Note: the PDK is modified. The flow below ran on ASAP7 with modified .lib files, in which the cells' delays, pin capacitances and power were randomly rescaled. The results are therefore not those of the original ASAP7. The other PDK files (.lef, .gds, wire RC) are unchanged.

===== config.mk =====
export PLATFORM = asap7
export DESIGN_NAME = bus_demux
export DESIGN_NICKNAME = d
export VERILOG_FILES = /design/src/rtl/bus_demux_pkg.sv /design/src/rtl/bus_demux_slot.sv /design/src/rtl/bus_demux.sv
export SDC_FILE = /design/constraint.sdc
export NUM_CORES = 1
export LEC_CHECK = 0
export ABC_AREA = 1
export BUFFER_PORTS_ARGS = -buffer_cell BUFx4_ASAP7_75t_R
export CORE_MARGIN = 1.2
export CORE_UTILIZATION = 40
export CORNER = WC
export CTS_CLUSTER_SIZE = 24
export DETAILED_ROUTE_END_ITERATION = 8
export HOLD_SLACK_MARGIN = 15.0
export SLEW_MARGIN = 20
export SYNTH_ARGS = -nofsm -noshare
export SYNTH_HDL_FRONTEND = slang
export SYNTH_SLANG_ARGS = --single-unit
export WC_NLDM_LIB_FILES = /design/modified/asap7sc7p5t_AO_RVT_SS_nldm_211120.lib /design/modified/asap7sc7p5t_INVBUF_RVT_SS_nldm_220122.lib /design/modified/asap7sc7p5t_OA_RVT_SS_nldm_211120.lib /design/modified/asap7sc7p5t_SIMPLE_RVT_SS_nldm_211120.lib /design/modified/asap7sc7p5t_SEQ_RVT_SS_nldm_220123.lib

===== constraint.sdc =====
# times in ps, capacitances in fF
create_clock -name clk -period 310 [get_ports clk]
set_clock_uncertainty 15 [all_clocks]
set_input_delay 15.5 -clock clk [delete_from_list [all_inputs] [get_ports clk]]
set_output_delay 15.5 -clock clk [all_outputs]
set_load 1 [all_outputs]

===== src/rtl/bus_demux_pkg.sv =====
// ---------------------------------------------------------------------------
// bus_demux_pkg
// Shared types and constants for the bus_demux block (one producer stream
// fanned out to up to MAX_DEST one-entry consumer registers).
//
// Contents:
//   WORD_W    default datapath word width
//   word_t    one datapath word
//   MAX_DEST  largest supported number of destinations
//   dest_t    widest destination index (covers MAX_DEST)
//   CNT_W     width of one delivery counter
//   sat_inc   saturating increment for delivery counters
// ---------------------------------------------------------------------------
package bus_demux_pkg;

  localparam int WORD_W   = 12;
  localparam int MAX_DEST = 8;
  localparam int CNT_W    = 8;

  typedef logic [WORD_W-1:0] word_t;
  typedef logic [2:0]        dest_t;
  typedef logic [CNT_W-1:0]  cnt_t;

  // Counts stick at all-ones instead of wrapping, so a long-running count
  // reads as "at least 255" rather than a misleading small number.
  function automatic cnt_t sat_inc(input cnt_t c);
    cnt_t r;
    if (c == {CNT_W{1'b1}}) r = c;
    else                    r = c + cnt_t'(1);
    return r;
  endfunction

endpackage


===== src/rtl/bus_demux_slot.sv =====
// ---------------------------------------------------------------------------
// demux_slot
// One-entry output register with a valid/ready handshake. One instance per
// destination of bus_demux.
//
// Ports:
//   clk        in   clock, all state on posedge
//   rst        in   synchronous active-high reset
//   load       in   capture data this cycle (top guarantees slot_ready=1)
//   data       in   WIDTH  word to capture
//   out_ready  in   consumer ready
//   out_valid  out  register holds a word
//   out_data   out  WIDTH  held word (stable while out_valid && !out_ready)
//   slot_ready out  slot can take a word this cycle (empty, or being popped)
//
// Handshake: a word moves when valid and ready are both 1 at posedge; valid
// never depends on ready in the same cycle, and data/valid hold while
// valid=1 and ready=0.
// ---------------------------------------------------------------------------
module demux_slot
  import bus_demux_pkg::*;
#(
  parameter int WIDTH = WORD_W
) (
  input  logic             clk,
  input  logic             rst,
  input  logic             load,
  input  logic [WIDTH-1:0] data,
  input  logic             out_ready,
  output logic             out_valid,
  output logic [WIDTH-1:0] out_data,
  output logic             slot_ready
);

  logic pop;

  assign pop        = out_valid && out_ready;
  // A pop frees the entry at the same edge, so a load can land behind it
  // without a bubble.
  assign slot_ready = !out_valid || out_ready;

  always_ff @(posedge clk) begin
    if (rst) begin
      out_valid <= 1'b0;
      out_data  <= '0;
    end else if (load) begin
      out_valid <= 1'b1;
      out_data  <= data;
    end else if (pop) begin
      // Data keeps its last value after a pop; only valid drops.
      out_valid <= 1'b0;
    end
  end

endmodule


===== src/rtl/bus_demux.sv =====
// ---------------------------------------------------------------------------
// bus_demux
// Splits one WIDTH-bit producer stream across NUM_DEST consumer ports, each
// backed by a one-entry register (demux_slot). A stalled consumer blocks only
// words addressed to it. Words with an out-of-range destination are accepted,
// dropped and flagged on dest_err for one cycle.
//
// Parameters:
//   WIDTH     data word width (default 12)
//   NUM_DEST  number of destinations, 2..MAX_DEST (default 3)
//   DEST_W    derived: $clog2(NUM_DEST)
//
// Ports:
//   clk        in   single clock, posedge
//   rst        in   synchronous active-high reset
//   in_valid   in   producer word valid
//   in_ready   out  word accepted this cycle (combinational from slot state,
//                   out_ready and in_dest; never from in_data)
//   in_data    in   WIDTH producer word
//   in_dest    in   DEST_W destination index of in_data
//   out_valid  out  NUM_DEST per-destination valid
//   out_ready  in   NUM_DEST per-destination consumer ready
//   out_data   out  NUM_DEST*WIDTH, slot d at [d*WIDTH +: WIDTH]
//   dest_err   out  one-cycle pulse after a word with in_dest >= NUM_DEST
//   deliv_cnt  out  NUM_DEST*8, only when BUS_DEMUX_CNT_EN is defined:
//                   per-destination saturating count of completed pops
//
// Build option: BUS_DEMUX_CNT_EN adds deliv_cnt and its counters.
//
// Handshake (both sides): a transfer happens when valid && ready at posedge.
// Accepted words appear at the destination on the next cycle; there is no
// same-cycle bypass.
// ---------------------------------------------------------------------------
module bus_demux
  import bus_demux_pkg::*;
#(
  parameter  int WIDTH    = WORD_W,
  parameter  int NUM_DEST = 3,
  localparam int DEST_W   = $clog2(NUM_DEST)
) (
  input  logic                      clk,
  input  logic                      rst,
  input  logic                      in_valid,
  output logic                      in_ready,
  input  logic [WIDTH-1:0]          in_data,
  input  logic [DEST_W-1:0]         in_dest,
  output logic [NUM_DEST-1:0]       out_valid,
  input  logic [NUM_DEST-1:0]       out_ready,
  output logic [NUM_DEST*WIDTH-1:0] out_data,
  output logic                      dest_err
`ifdef BUS_DEMUX_CNT_EN
  ,
  output logic [NUM_DEST*CNT_W-1:0] deliv_cnt
`endif
);

  logic                dest_ok;
  logic                sel_ready;
  logic                accept;
  logic [NUM_DEST-1:0] slot_ready;
  logic [NUM_DEST-1:0] load;

  // Destination decode and ready mux. The index is widened to int so an
  // out-of-range code (possible when NUM_DEST is not a power of two) never
  // selects a nonexistent slot; such words see ready=1 and are dropped.
  always_comb begin
    dest_ok   = (int'(in_dest) < NUM_DEST);
    sel_ready = 1'b1;
    for (int d = 0; d < NUM_DEST; d++) begin
      if (int'(in_dest) == d) sel_ready = slot_ready[d];
    end
  end

  assign in_ready = sel_ready;
  assign accept   = in_valid && in_ready;

  always_comb begin
    load = '0;
    for (int d = 0; d < NUM_DEST; d++) begin
      load[d] = accept && dest_ok && (int'(in_dest) == d);
    end
  end

  genvar g;
  generate
    for (g = 0; g < NUM_DEST; g++) begin : g_slot
      demux_slot #(
        .WIDTH (WIDTH)
      ) u_slot (
        .clk        (clk),
        .rst        (rst),
        .load       (load[g]),
        .data       (in_data),
        .out_ready  (out_ready[g]),
        .out_valid  (out_valid[g]),
        .out_data   (out_data[g*WIDTH +: WIDTH]),
        .slot_ready (slot_ready[g])
      );
    end
  endgenerate

  // Registered, so it pulses for exactly the cycle after each bad word and
  // stays high across back-to-back bad words.
  always_ff @(posedge clk) begin
    if (rst) dest_err <= 1'b0;
    else     dest_err <= in_valid && !dest_ok;
  end

`ifdef BUS_DEMUX_CNT_EN
  generate
    for (g = 0; g < NUM_DEST; g++) begin : g_cnt
      cnt_t cnt;

      always_ff @(posedge clk) begin
        if (rst)                              cnt <= '0;
        else if (out_valid[g] && out_ready[g]) cnt <= sat_inc(cnt);
      end

      assign deliv_cnt[g*CNT_W +: CNT_W] = cnt;
    end
  endgenerate
`endif

endmodule

===== asap7_excerpts/config.mk =====
# Some lines of asap7/config.mk
# The design's config.mk overrides what is set with ?=.
export DONT_USE_CELLS          = *x1p*_ASAP7* *xp*_ASAP7*
export DONT_USE_CELLS          += SDF* ICG*
export IO_PLACER_H             ?= M4
export IO_PLACER_V             ?= M5
export MIN_ROUTING_LAYER       ?= M2
export MIN_CLK_ROUTING_LAYER   ?= M4
export MAX_ROUTING_LAYER       ?= M7

===== asap7_excerpts/tech.lef =====
# Some lines of asap7/lef/asap7_tech_1x_201209.lef
LAYER M1
  TYPE ROUTING ;
  DIRECTION VERTICAL ;
  PITCH 0.036 ;
  WIDTH 0.018 ;
END M1
LAYER M2
  TYPE ROUTING ;
  DIRECTION HORIZONTAL ;
  WIDTH 0.018 ;
  PITCH 0.045 0.036 ;
END M2
LAYER M3
  TYPE ROUTING ;
  DIRECTION VERTICAL ;
  PITCH 0.036 ;
  WIDTH 0.018 ;
END M3
LAYER M4
  TYPE ROUTING ;
  DIRECTION HORIZONTAL ;
  PITCH 0.048 ;
  WIDTH 0.024 ;
END M4
LAYER M5
  TYPE ROUTING ;
  DIRECTION VERTICAL ;
  PITCH 0.048 ;
  WIDTH 0.024 ;
END M5
LAYER M6
  TYPE ROUTING ;
  DIRECTION HORIZONTAL ;
  PITCH 0.064 ;
  WIDTH 0.032 ;
END M6
LAYER M7
  TYPE ROUTING ;
  DIRECTION VERTICAL ;
  PITCH 0.064 ;
  WIDTH 0.032 ;
  TYPE ROUTING ;
  DIRECTION VERTICAL ;
END M7
# Some lines of asap7/lef/asap7sc7p5t_28_R_1x_220121a.lef
SITE asap7sc7p5t
  CLASS CORE ;
  SIZE 0.054 BY 0.270 ;
END asap7sc7p5t

===== asap7_excerpts/setRC.tcl =====
# Some lines of asap7/setRC.tcl
# kohm/um and fF/um, for estimates until the routed wires are extracted.
set_layer_rc -layer M2 -resistance 4.62311E-02 -capacitance 1.84542E-01
set_layer_rc -layer M3 -resistance 3.63251E-02 -capacitance 1.53955E-01
set_layer_rc -layer M4 -resistance 2.03083E-02 -capacitance 1.89434E-01
set_layer_rc -layer M5 -resistance 1.93005E-02 -capacitance 1.71593E-01
set_layer_rc -layer M6 -resistance 1.18619E-02 -capacitance 1.76146E-01
set_layer_rc -layer M7 -resistance 1.25311E-02 -capacitance 1.47030E-01
set_wire_rc -signal -resistance 3.23151E-02 -capacitance 1.73323E-01
set_wire_rc -clock -resistance 5.13971E-02 -capacitance 1.44549E-01

===== asap7_excerpts/modified/cells.lib =====
/* modified .lib (not the original values) */
/* An excerpt, not the whole library; the values are the modified ones that the flow read. Cells:
   for some kinds of gate, the type with the most total area after synthesis. Some cells of the
   worst setup path after layout are included. Some of that path's arcs have their delay table, with
   only the index points near the path's slews and loads. Further tables are examples, with their
   first few index points only. All files have the units and conditions of the first. Everything
   else is left out. */
/* /design/modified/asap7sc7p5t_INVBUF_RVT_SS_nldm_220122.lib (modified) */
library (asap7sc7p5t_INVBUF_RVT_SS_nldm_211120) {
  delay_model : table_lookup;
  capacitive_load_unit (1,ff);
  leakage_power_unit : "1pW";
  time_unit : "1ps";
  voltage_unit : "1V";
  nom_voltage : 0.63;
  lu_table_template (delay_template_7x7_x1) {
    variable_1 : input_net_transition;
    variable_2 : total_output_net_capacitance;
  }
  power_lut_template (power_template_7x7_x1) {
    variable_1 : input_transition_time;
    variable_2 : total_output_net_capacitance;
  }
  cell (BUFx12f_ASAP7_75t_R) {
    area : 0.26244;
    leakage_power () {
      value : 9504.94;
    }
    pin (Y) {
      direction : output;
      function : "A";
    }
    pin (A) {
      direction : input;
      capacitance : 1.69712;
    }
  }
  cell (BUFx2_ASAP7_75t_R) {
    area : 0.0729;
    pin (Y) {
      direction : output;
      function : "A";
      timing () {
        related_pin : "A";
        timing_sense : positive_unate;
        timing_type : combinational;
        cell_fall (delay_template_7x7_x1) {
          index_1 ("10, 20, 40");
          index_2 ("1.44, 2.88, 5.76");
          values ( \
            "20.5395, 23.7821, 29.3196", \
            "23.0709, 26.3249, 31.855", \
            "27.9924, 31.2518, 36.76" \
          );
        }
      }
    }
    pin (A) {
      direction : input;
      capacitance : 0.39507;
    }
  }
  cell (INVx1_ASAP7_75t_R) {
    area : 0.04374;
    leakage_power () {
      value : 565.726;
    }
    pin (Y) {
      direction : output;
      function : "!A";
      timing () {
        related_pin : "A";
        timing_sense : negative_unate;
        timing_type : combinational;
        cell_fall (delay_template_7x7_x1) {
          index_1 ("5, 10, 20");
          index_2 ("0.72, 1.44");
          values ( \
            "9.23488, 13.2693", \
            "11.4439, 15.3615", \
            "15.1863, 19.68" \
          );
        }
      }
      internal_power () {
        related_pin : "A";
        rise_power (power_template_7x7_x1) {
          index_1 ("5, 10, 20");
          index_2 ("0.72, 1.44");
          values ( \
            "0.17354, 0.176219", \
            "0.168579, 0.172398", \
            "0.162895, 0.165535" \
          );
        }
      }
    }
    pin (A) {
      direction : input;
      capacitance : 0.659793;
    }
  }
}
/* /design/modified/asap7sc7p5t_OA_RVT_SS_nldm_211120.lib (modified) */
library (asap7sc7p5t_OA_RVT_SS_nldm_211120) {
  lu_table_template (delay_template_7x7_x1) {
    variable_1 : input_net_transition;
    variable_2 : total_output_net_capacitance;
  }
  cell (OAI21x1_ASAP7_75t_R) {
    area : 0.11664;
    leakage_power () {
      value : 2195.59;
    }
    pin (Y) {
      direction : output;
      function : "(!A1 * !A2) + (!B)";
      timing () {
        related_pin : "A2";
        timing_sense : negative_unate;
        timing_type : combinational;
        cell_rise (delay_template_7x7_x1) {
          index_1 ("5, 10, 20, 40");
          index_2 ("0.72, 1.44");
          values ( \
            "14.1165, 18.4592", \
            "15.3909, 19.7359", \
            "17.7782, 22.1446", \
            "21.635, 26.573" \
          );
        }
      }
    }
    pin (A1) {
      direction : input;
      capacitance : 0.945981;
    }
    pin (A2) {
      direction : input;
      capacitance : 0.804418;
    }
    pin (B) {
      direction : input;
      capacitance : 1.07416;
    }
  }
}
/* /design/modified/asap7sc7p5t_SIMPLE_RVT_SS_nldm_211120.lib (modified) */
library (asap7sc7p5t_SIMPLE_RVT_SS_nldm_211120) {
  lu_table_template (delay_template_7x7_x1) {
    variable_1 : input_net_transition;
    variable_2 : total_output_net_capacitance;
  }
  power_lut_template (power_template_7x7_x1) {
    variable_1 : input_transition_time;
    variable_2 : total_output_net_capacitance;
  }
  cell (AND4x1_ASAP7_75t_R) {
    area : 0.10206;
    leakage_power () {
      value : 940.712;
    }
    pin (Y) {
      direction : output;
      function : "(A * B * C * D)";
      timing () {
        related_pin : "A";
        timing_sense : positive_unate;
        timing_type : combinational;
        cell_rise (delay_template_7x7_x1) {
          index_1 ("5, 10, 20");
          index_2 ("0.72, 1.44, 2.88");
          values ( \
            "38.399, 44.7833, 55.6171", \
            "39.4168, 45.7782, 56.5312", \
            "41.7167, 48.0838, 58.8516" \
          );
        }
      }
    }
    pin (A) {
      direction : input;
      capacitance : 0.580714;
    }
    pin (B) {
      direction : input;
      capacitance : 0.536488;
    }
    pin (C) {
      direction : input;
      capacitance : 0.532674;
    }
    pin (D) {
      direction : input;
      capacitance : 0.552805;
    }
  }
  cell (NAND2x2_ASAP7_75t_R) {
    area : 0.1458;
    leakage_power () {
      value : 1754.22;
    }
    pin (Y) {
      direction : output;
      function : "(!A) + (!B)";
      timing () {
        related_pin : "A";
        timing_sense : negative_unate;
        timing_type : combinational;
        cell_rise (delay_template_7x7_x1) {
          index_1 ("5, 10, 20");
          index_2 ("1.44, 2.88, 5.76");
          values ( \
            "12.8818, 16.9771, 25.0498", \
            "14.2548, 18.4132, 26.5172", \
            "17.3352, 21.4513, 29.53" \
          );
        }
      }
    }
    pin (A) {
      direction : input;
      capacitance : 1.63001;
    }
    pin (B) {
      direction : input;
      capacitance : 1.73896;
    }
  }
  cell (NOR2x2_ASAP7_75t_R) {
    area : 0.1458;
    pin (Y) {
      direction : output;
      function : "(!A * !B)";
      timing () {
        related_pin : "A";
        timing_sense : negative_unate;
        timing_type : combinational;
        cell_fall (delay_template_7x7_x1) {
          index_1 ("20, 40");
          index_2 ("1.44, 2.88");
          values ( \
            "11.2706, 13.667", \
            "15.2644, 18.341" \
          );
        }
      }
    }
    pin (A) {
      direction : input;
      capacitance : 1.70152;
    }
    pin (B) {
      direction : input;
      capacitance : 1.81159;
    }
  }
  cell (NOR3x2_ASAP7_75t_R) {
    area : 0.2916;
    leakage_power () {
      value : 2839.29;
    }
    pin (Y) {
      direction : output;
      function : "(!A * !B * !C)";
      timing () {
        related_pin : "A";
        timing_sense : negative_unate;
        timing_type : combinational;
        cell_rise (delay_template_7x7_x1) {
          index_1 ("5, 10, 20");
          index_2 ("1.44, 2.88, 5.76");
          values ( \
            "9.20147, 12.3418, 18.4508", \
            "9.88858, 13.0772, 19.189", \
            "11.6486, 14.7711, 20.9746" \
          );
        }
      }
      internal_power () {
        related_pin : "C";
        rise_power (power_template_7x7_x1) {
          index_1 ("5, 10");
          index_2 ("1.44, 2.88, 5.76");
          values ( \
            "1.68501, 1.68728, 1.68884", \
            "1.68285, 1.68621, 1.68907" \
          );
        }
      }
    }
    pin (A) {
      direction : input;
      capacitance : 2.35323;
    }
    pin (B) {
      direction : input;
      capacitance : 2.29058;
    }
    pin (C) {
      direction : input;
      capacitance : 2.1058;
    }
  }
}
/* /design/modified/asap7sc7p5t_SEQ_RVT_SS_nldm_220123.lib (modified) */
library (asap7sc7p5t_SEQ_RVT_SS_nldm_220123) {
  lu_table_template (delay_template_7x7) {
    variable_1 : input_net_transition;
    variable_2 : total_output_net_capacitance;
  }
  power_lut_template (passive_power_template_7x1) {
    variable_1 : input_transition_time;
  }
  cell (DFFHQNx1_ASAP7_75t_R) {
    area : 0.2916;
    leakage_power () {
      value : 2424.14;
    }
    pin (QN) {
      direction : output;
      function : "IQN";
      timing () {
        related_pin : "CLK";
        timing_sense : non_unate;
        timing_type : rising_edge;
        cell_fall (delay_template_7x7) {
          index_1 ("20, 40, 80");
          index_2 ("0.72, 1.44, 2.88");
          values ( \
            "71.4, 79.3717, 91.93", \
            "77.9583, 85.9262, 98.4874", \
            "88.1721, 96.1315, 108.687" \
          );
        }
      }
    }
    pin (CLK) {
      direction : input;
      capacitance : 0.401974;
      internal_power () {
        when : "(!D * !QN)";
        fall_power (passive_power_template_7x1) {
          index_1 ("5, 10, 20");
          values ( \
            "0.58218, 0.579467, 0.574182" \
          );
        }
      }
    }
    pin (D) {
      direction : input;
      capacitance : 0.472253;
    }
    ff (IQN,IQNN) {
      clocked_on : "CLK";
      next_state : "!D";
    }
  }
}

The following results are with the modified .lib, not the original.
== The excerpt's cells in the synthesized netlist ==
{| class="wikitable"
|+ Instances and area
! library cell !! count !! total area (µm²)
|-
| DFFHQNx1 || 40 || 11.664
|-
| NOR3x2 || 35 || 10.206
|-
| NOR2x2 || 20 || 2.916
|-
| INVx1 || 44 || 1.925
|-
| BUFx12f || 5 || 1.312
|-
| BUFx2 || 11 || 0.802
|-
| NAND2x2 || 3 || 0.437
|-
| OAI21x1 || 1 || 0.117
|-
| AND4x1 || 1 || 0.102
|-
| other types (7) || 77 || 9.710
|-
| all cells || 237 || 39.191
|}

== Cell delays on the worst setup path of the routed design ==
With extracted wires. A load is pins plus wire; the timer also models wire resistance, so a delay can differ from the table's value at that load.

* Path type: register to register
* Launch clock arrival: 51.0 ps

{| class="wikitable"
|+ Arcs
! library cell !! arc !! edge in and out !! wire delay to the input (ps) !! input slew (ps) !! fanout !! load capacitance (fF) !! arc delay (ps)
|-
| DFFHQNx1 || CLK to QN || rise to fall || 0.0 || 35.2 || 2 || 1.45 || 84.4
|-
| NOR2x1 || A to Y || fall to rise || 0.1 || 38.4 || 2 || 1.43 || 17.8
|-
| INVx1 || A to Y || rise to fall || 0.2 || 19.7 || 1 || 0.98 || 16.7
|-
| NOR2x1 || A to Y || fall to rise || 0.1 || 17.0 || 1 || 1.72 || 15.6
|-
| NOR2x2 || A to Y || rise to fall || 0.1 || 20.7 || 2 || 2.80 || 13.6
|-
| OAI21x1 || A2 to Y || fall to rise || 0.2 || 14.9 || 1 || 1.20 || 19.4
|-
| BUFx6f || A to Y || rise to rise || 0.2 || 28.7 || 5 || 5.29 || 22.3
|-
| BUFx6f || A to Y || rise to rise || 0.6 || 13.8 || 13 || 16.66 || 26.1
|-
| NOR3x1 || A to Y || rise to fall || 4.2 || 36.7 || 1 || 0.46 || 13.0
|-
| BUFx2 || A to Y || fall to fall || 0.0 || 20.5 || 1 || 2.47 || 25.4
|-
| NOR3x2 || A to Y || fall to rise || 0.2 || 14.2 || 1 || 0.76 || 9.1
|}

* Arrival time: 320.4 ps
* Required time: 328.1 ps
* Path slack: 7.8 ps

The following results are with the modified .lib, not the original.
==> impl_metrics.ini <==
[detailed_routing]
dr.first_iter.drc_count = 48
routed_via_density = 5.14
firstDrtPassIters = 2
detail_route.drc_violations = 0
drtAntennaViolNets = 0
count_of_vias_placed_by_the_detailed_router = 2344
routed_wire_length_um = 694
detail_route.wl_per_cell_um = 1.52

[die]
design.die.area_sq_um = 151
core.rowCount = 36
die-width_um = 12.3
initial_core_util = 0.410
io-pin-count = 61
die_height_um = 12.3
placeableCoreArea_sq_um = 95.5

[placed_design]
placement.io_buffers = 60
post_detail_place_hpwl_um = 498
detailed_place.area_sq_um = 46.5
routabilityCongestion = 0.519
placed_cells = 364

[global_routing]
wire_length_of_the_first_global_routing_pass_mm = 1.16
pin_count_of_the_biggest_net_entering_global_routing = 16
grt.overflow.total = 0
first_global_vias = 2400
track_usage = 0.0603

[sta]
timing.slew.headroom = 0.634
timing.hold.ws_ps = 23.1
hold_viol = 0
final_max_slew_viol_count = 0
actual_transition_at_the_worst_max_transition_pin_ps = 117
fmaxAchievable_mhz = 3310
final-setup-viol-count = 0
min_period_ps = 302
fin_crit_sh = 0.975

[setup_path]
r2r-start = g_slot[1].u_slot.out_valid$_SDFFE_PP0P_
ff2ff_path_depth = 10
setup.worst_path.end = g_slot[1].u_slot.out_data[10]$_SDFFE_PP0P_
worst_ep_arrival_ps = 320
endpoint_kind = flop
timing_startpoint_of_the_critical_path = g_slot[1].u_slot.out_valid$_SDFFE_PP0P_
r2r_end = g_slot[1].u_slot.out_data[10]$_SDFFE_PP0P_
worst_setup_path_start_kind = flop
worstPathMaxFanout = 13
setup.worst_path.class = flop to flop
regToRegSetupSlack_ps = 8
critical_path_required_ps = 328

[clock_tree]
cts_htree_levels = 2
cts.sinks = 40
cts.reportedPaths.clkPinSlew_ps = 35
clk_root_buffer_cell = BUFx2_ASAP7_75t_R
worst_skew_pair.late_latency_ps = 51
cts_tree = built
cts-root-to-sink-buffers = 2
cts_inserted_buffers = 5

[synth]
avgSynthCellArea_sq_um = 0.165
synth_cells = 237
synthDistinctLibCells = 16
yosys_register_bits = 40
synth.net_count = 257
netlist_area_sq_um = 39.2
ys_warnings = 1
post_synthesis_sequential_area_ratio = 0.298

[final_layout]
finish.instance_area_sq_um = 53.6
final_layout_size_suffix_gt1_frac = 0.594
diodes_inserted = 0
fin_nets = 404
num-fill-cells = 488
area_added_between_synthesis_and_finish_pct = 36.8
layout.core_utilization = 0.561
post_layout_nonfiller_instances = 456

[pwr]
irDropWorstVdd_v = 0.00202
power_density_mw_per_mm2 = 5990
sequentialPowerShare = 0.516
share_clk_of_total_power = 0.176
relative_contribution_of_combinational_cells_to_total_power = 0.308
internal-power_mw = 0.242
static-leakage-power_nw = 600
design_power_total_mw = 0.321
netSwitchingPower_mw = 0.0788
swShare = 0.246

[min_path]
holdCritPathClass = primary input to flop

[flow_run]
max_cap_viol_count = 0

[outcome]
status = finished clean
[registers in the layout, indices dropped and copies added (netlist names)]
signal                   count
dest_err                     1
g_slot.u_slot.out_valid      3
g_slot.u_slot.out_data      36
[Yosys cell counts]
master | number | share of area
NOR3x1_ASAP7_75t_R | 40 | 0.16
INVx2_ASAP7_75t_R | 2 | 0.0030
NOR2x1_ASAP7_75t_R | 30 | 0.067
NAND2x2_ASAP7_75t_R | 3 | 0.011
BUFx12f_ASAP7_75t_R | 5 | 0.033
BUFx6f_ASAP7_75t_R | 2 | 0.0074
INVx1_ASAP7_75t_R | 44 | 0.049
OAI21x1_ASAP7_75t_R | 1 | 0.0030
INVx3_ASAP7_75t_R | 1 | 0.0019
NOR2x2_ASAP7_75t_R | 20 | 0.074
AND4x1_ASAP7_75t_R | 1 | 0.0026
NOR3x2_ASAP7_75t_R | 35 | 0.26
OA21x2_ASAP7_75t_R | 1 | 0.0026
NAND2x1_ASAP7_75t_R | 1 | 0.0022
BUFx2_ASAP7_75t_R | 11 | 0.020
DFFHQNx1_ASAP7_75t_R | 40 | 0.30
[cells in the final DEF, fill, tap and decap left out]
cell,Yosys,final
BUFx10_ASAP7_75t_R,0,1
OA21x2_ASAP7_75t_R,1,1
BUFx4_ASAP7_75t_R,0,61
NOR2x2_ASAP7_75t_R,20,20
BUFx2_ASAP7_75t_R,11,80
AND4x1_ASAP7_75t_R,1,1
NOR3x1_ASAP7_75t_R,40,40
BUFx3_ASAP7_75t_R,0,14
OAI21x1_ASAP7_75t_R,1,1
NOR3x2_ASAP7_75t_R,35,35
NOR2x1_ASAP7_75t_R,30,30
BUFx6f_ASAP7_75t_R,2,8
DFFHQNx1_ASAP7_75t_R,40,40
INVx1_ASAP7_75t_R,44,43
INVx2_ASAP7_75t_R,2,4
NAND2x2_ASAP7_75t_R,3,3
INVx3_ASAP7_75t_R,1,1
NAND2x1_ASAP7_75t_R,1,1
[logic make-up after synthesis]
| kind of cell | share of synthesized area |
|---|---|
| buffers and inverters | 0.115 |
| AO/OA/AOI/OAI | 0.00558 |
| flip-flops | 0.298 |
| AND/OR/NAND/NOR | 0.581 |
[power by group through the flow]
stage / clock (mW) / sequential (mW) / combinational [mW]
6_report: 0.0564 / 0.166 / 0.0990
5_1_grt: 0.0621 / 0.166 / 0.103
4_1_cts: 0.0589 / 0.166 / 0.0979
3_5_place_dp: 0 / 0.172 / 0.0852
3_3_place_gp: 0 / 0.172 / 0.0851
2_1_floorplan: 0 / 0.172 / 0.0652
[how the worst min path moves through the flow]
stage            startpoint                                          to  slack (ps)  depth (start not counted)
3_5_place_dp   out_ready[0]     g_slot[0].u_slot.out_valid$_SDFFE_PP0P_          32                          4
4_1_cts         in_data[11]  g_slot[1].u_slot.out_data[11]$_SDFFE_PP0P_          15                          5
3_3_place_gp   out_ready[0]     g_slot[0].u_slot.out_valid$_SDFFE_PP0P_          31                          4
5_1_grt                 rst     g_slot[1].u_slot.out_valid$_SDFFE_PP0P_          20                          6
2_1_floorplan    in_data[0]   g_slot[0].u_slot.out_data[0]$_SDFFE_PP0P_           4                          2
6_report                rst     g_slot[0].u_slot.out_valid$_SDFFE_PP0P_          23                          6
[metrics by stage]
step / setup TNS, ps / setup slack (ps)
after global placement: 0 / 20.2
after floorplan: 0 / 34.6
after global routing: -0.779 / -0.779
final: 0 / 7.79
after CTS: 0 / 5.64
after detailed placement: 0 / 19.2
[worst max-delay path, stage by stage (launching register included)]
cell and delay, ps:
DFFHQNx1_ASAP7_75t_R 84, NOR2x1_ASAP7_75t_R 18, INVx1_ASAP7_75t_R 17, NOR2x1_ASAP7_75t_R 16, NOR2x2_ASAP7_75t_R 14, OAI21x1_ASAP7_75t_R 19
BUFx6f_ASAP7_75t_R 22, BUFx6f_ASAP7_75t_R 26, NOR3x1_ASAP7_75t_R 13, BUFx2_ASAP7_75t_R 25, NOR3x2_ASAP7_75t_R 9
[layer usage]
metal	wire length, um	vias up	global-route usage	share of wire
M7	0	-	0	0
M6	0	0	0	0
M5	37	0	0.0251	0.053
M4	32	39	0.0180	0.046
M3	326	82	0.117	0.47
M2	298	1236	0.134	0.43
M1	-	987	-	-
[cell type report]
cell class	count	area, sq um	share of cell area
Sequential cell	40	11.7	0.218
Multi-Input combinational cell	132	23.0	0.429
Clock inverter	1	0.0583	0.00109
Clock buffer	6	0.467	0.00870
Timing Repair Buffer	158	14.2	0.265
Tap cell	72	2.10	0.0392
Inverter	47	2.13	0.0397
[what timing repair did]
action / in CTS / in global routing
gates resized for setup: 0 / 1
setup buffers: 4 / 6
hold endpoints to repair: 40 / 2
setup endpoints to repair: 1 / 5
hold buffers: 74 / 1
Power figures use the tool's default switching activity.
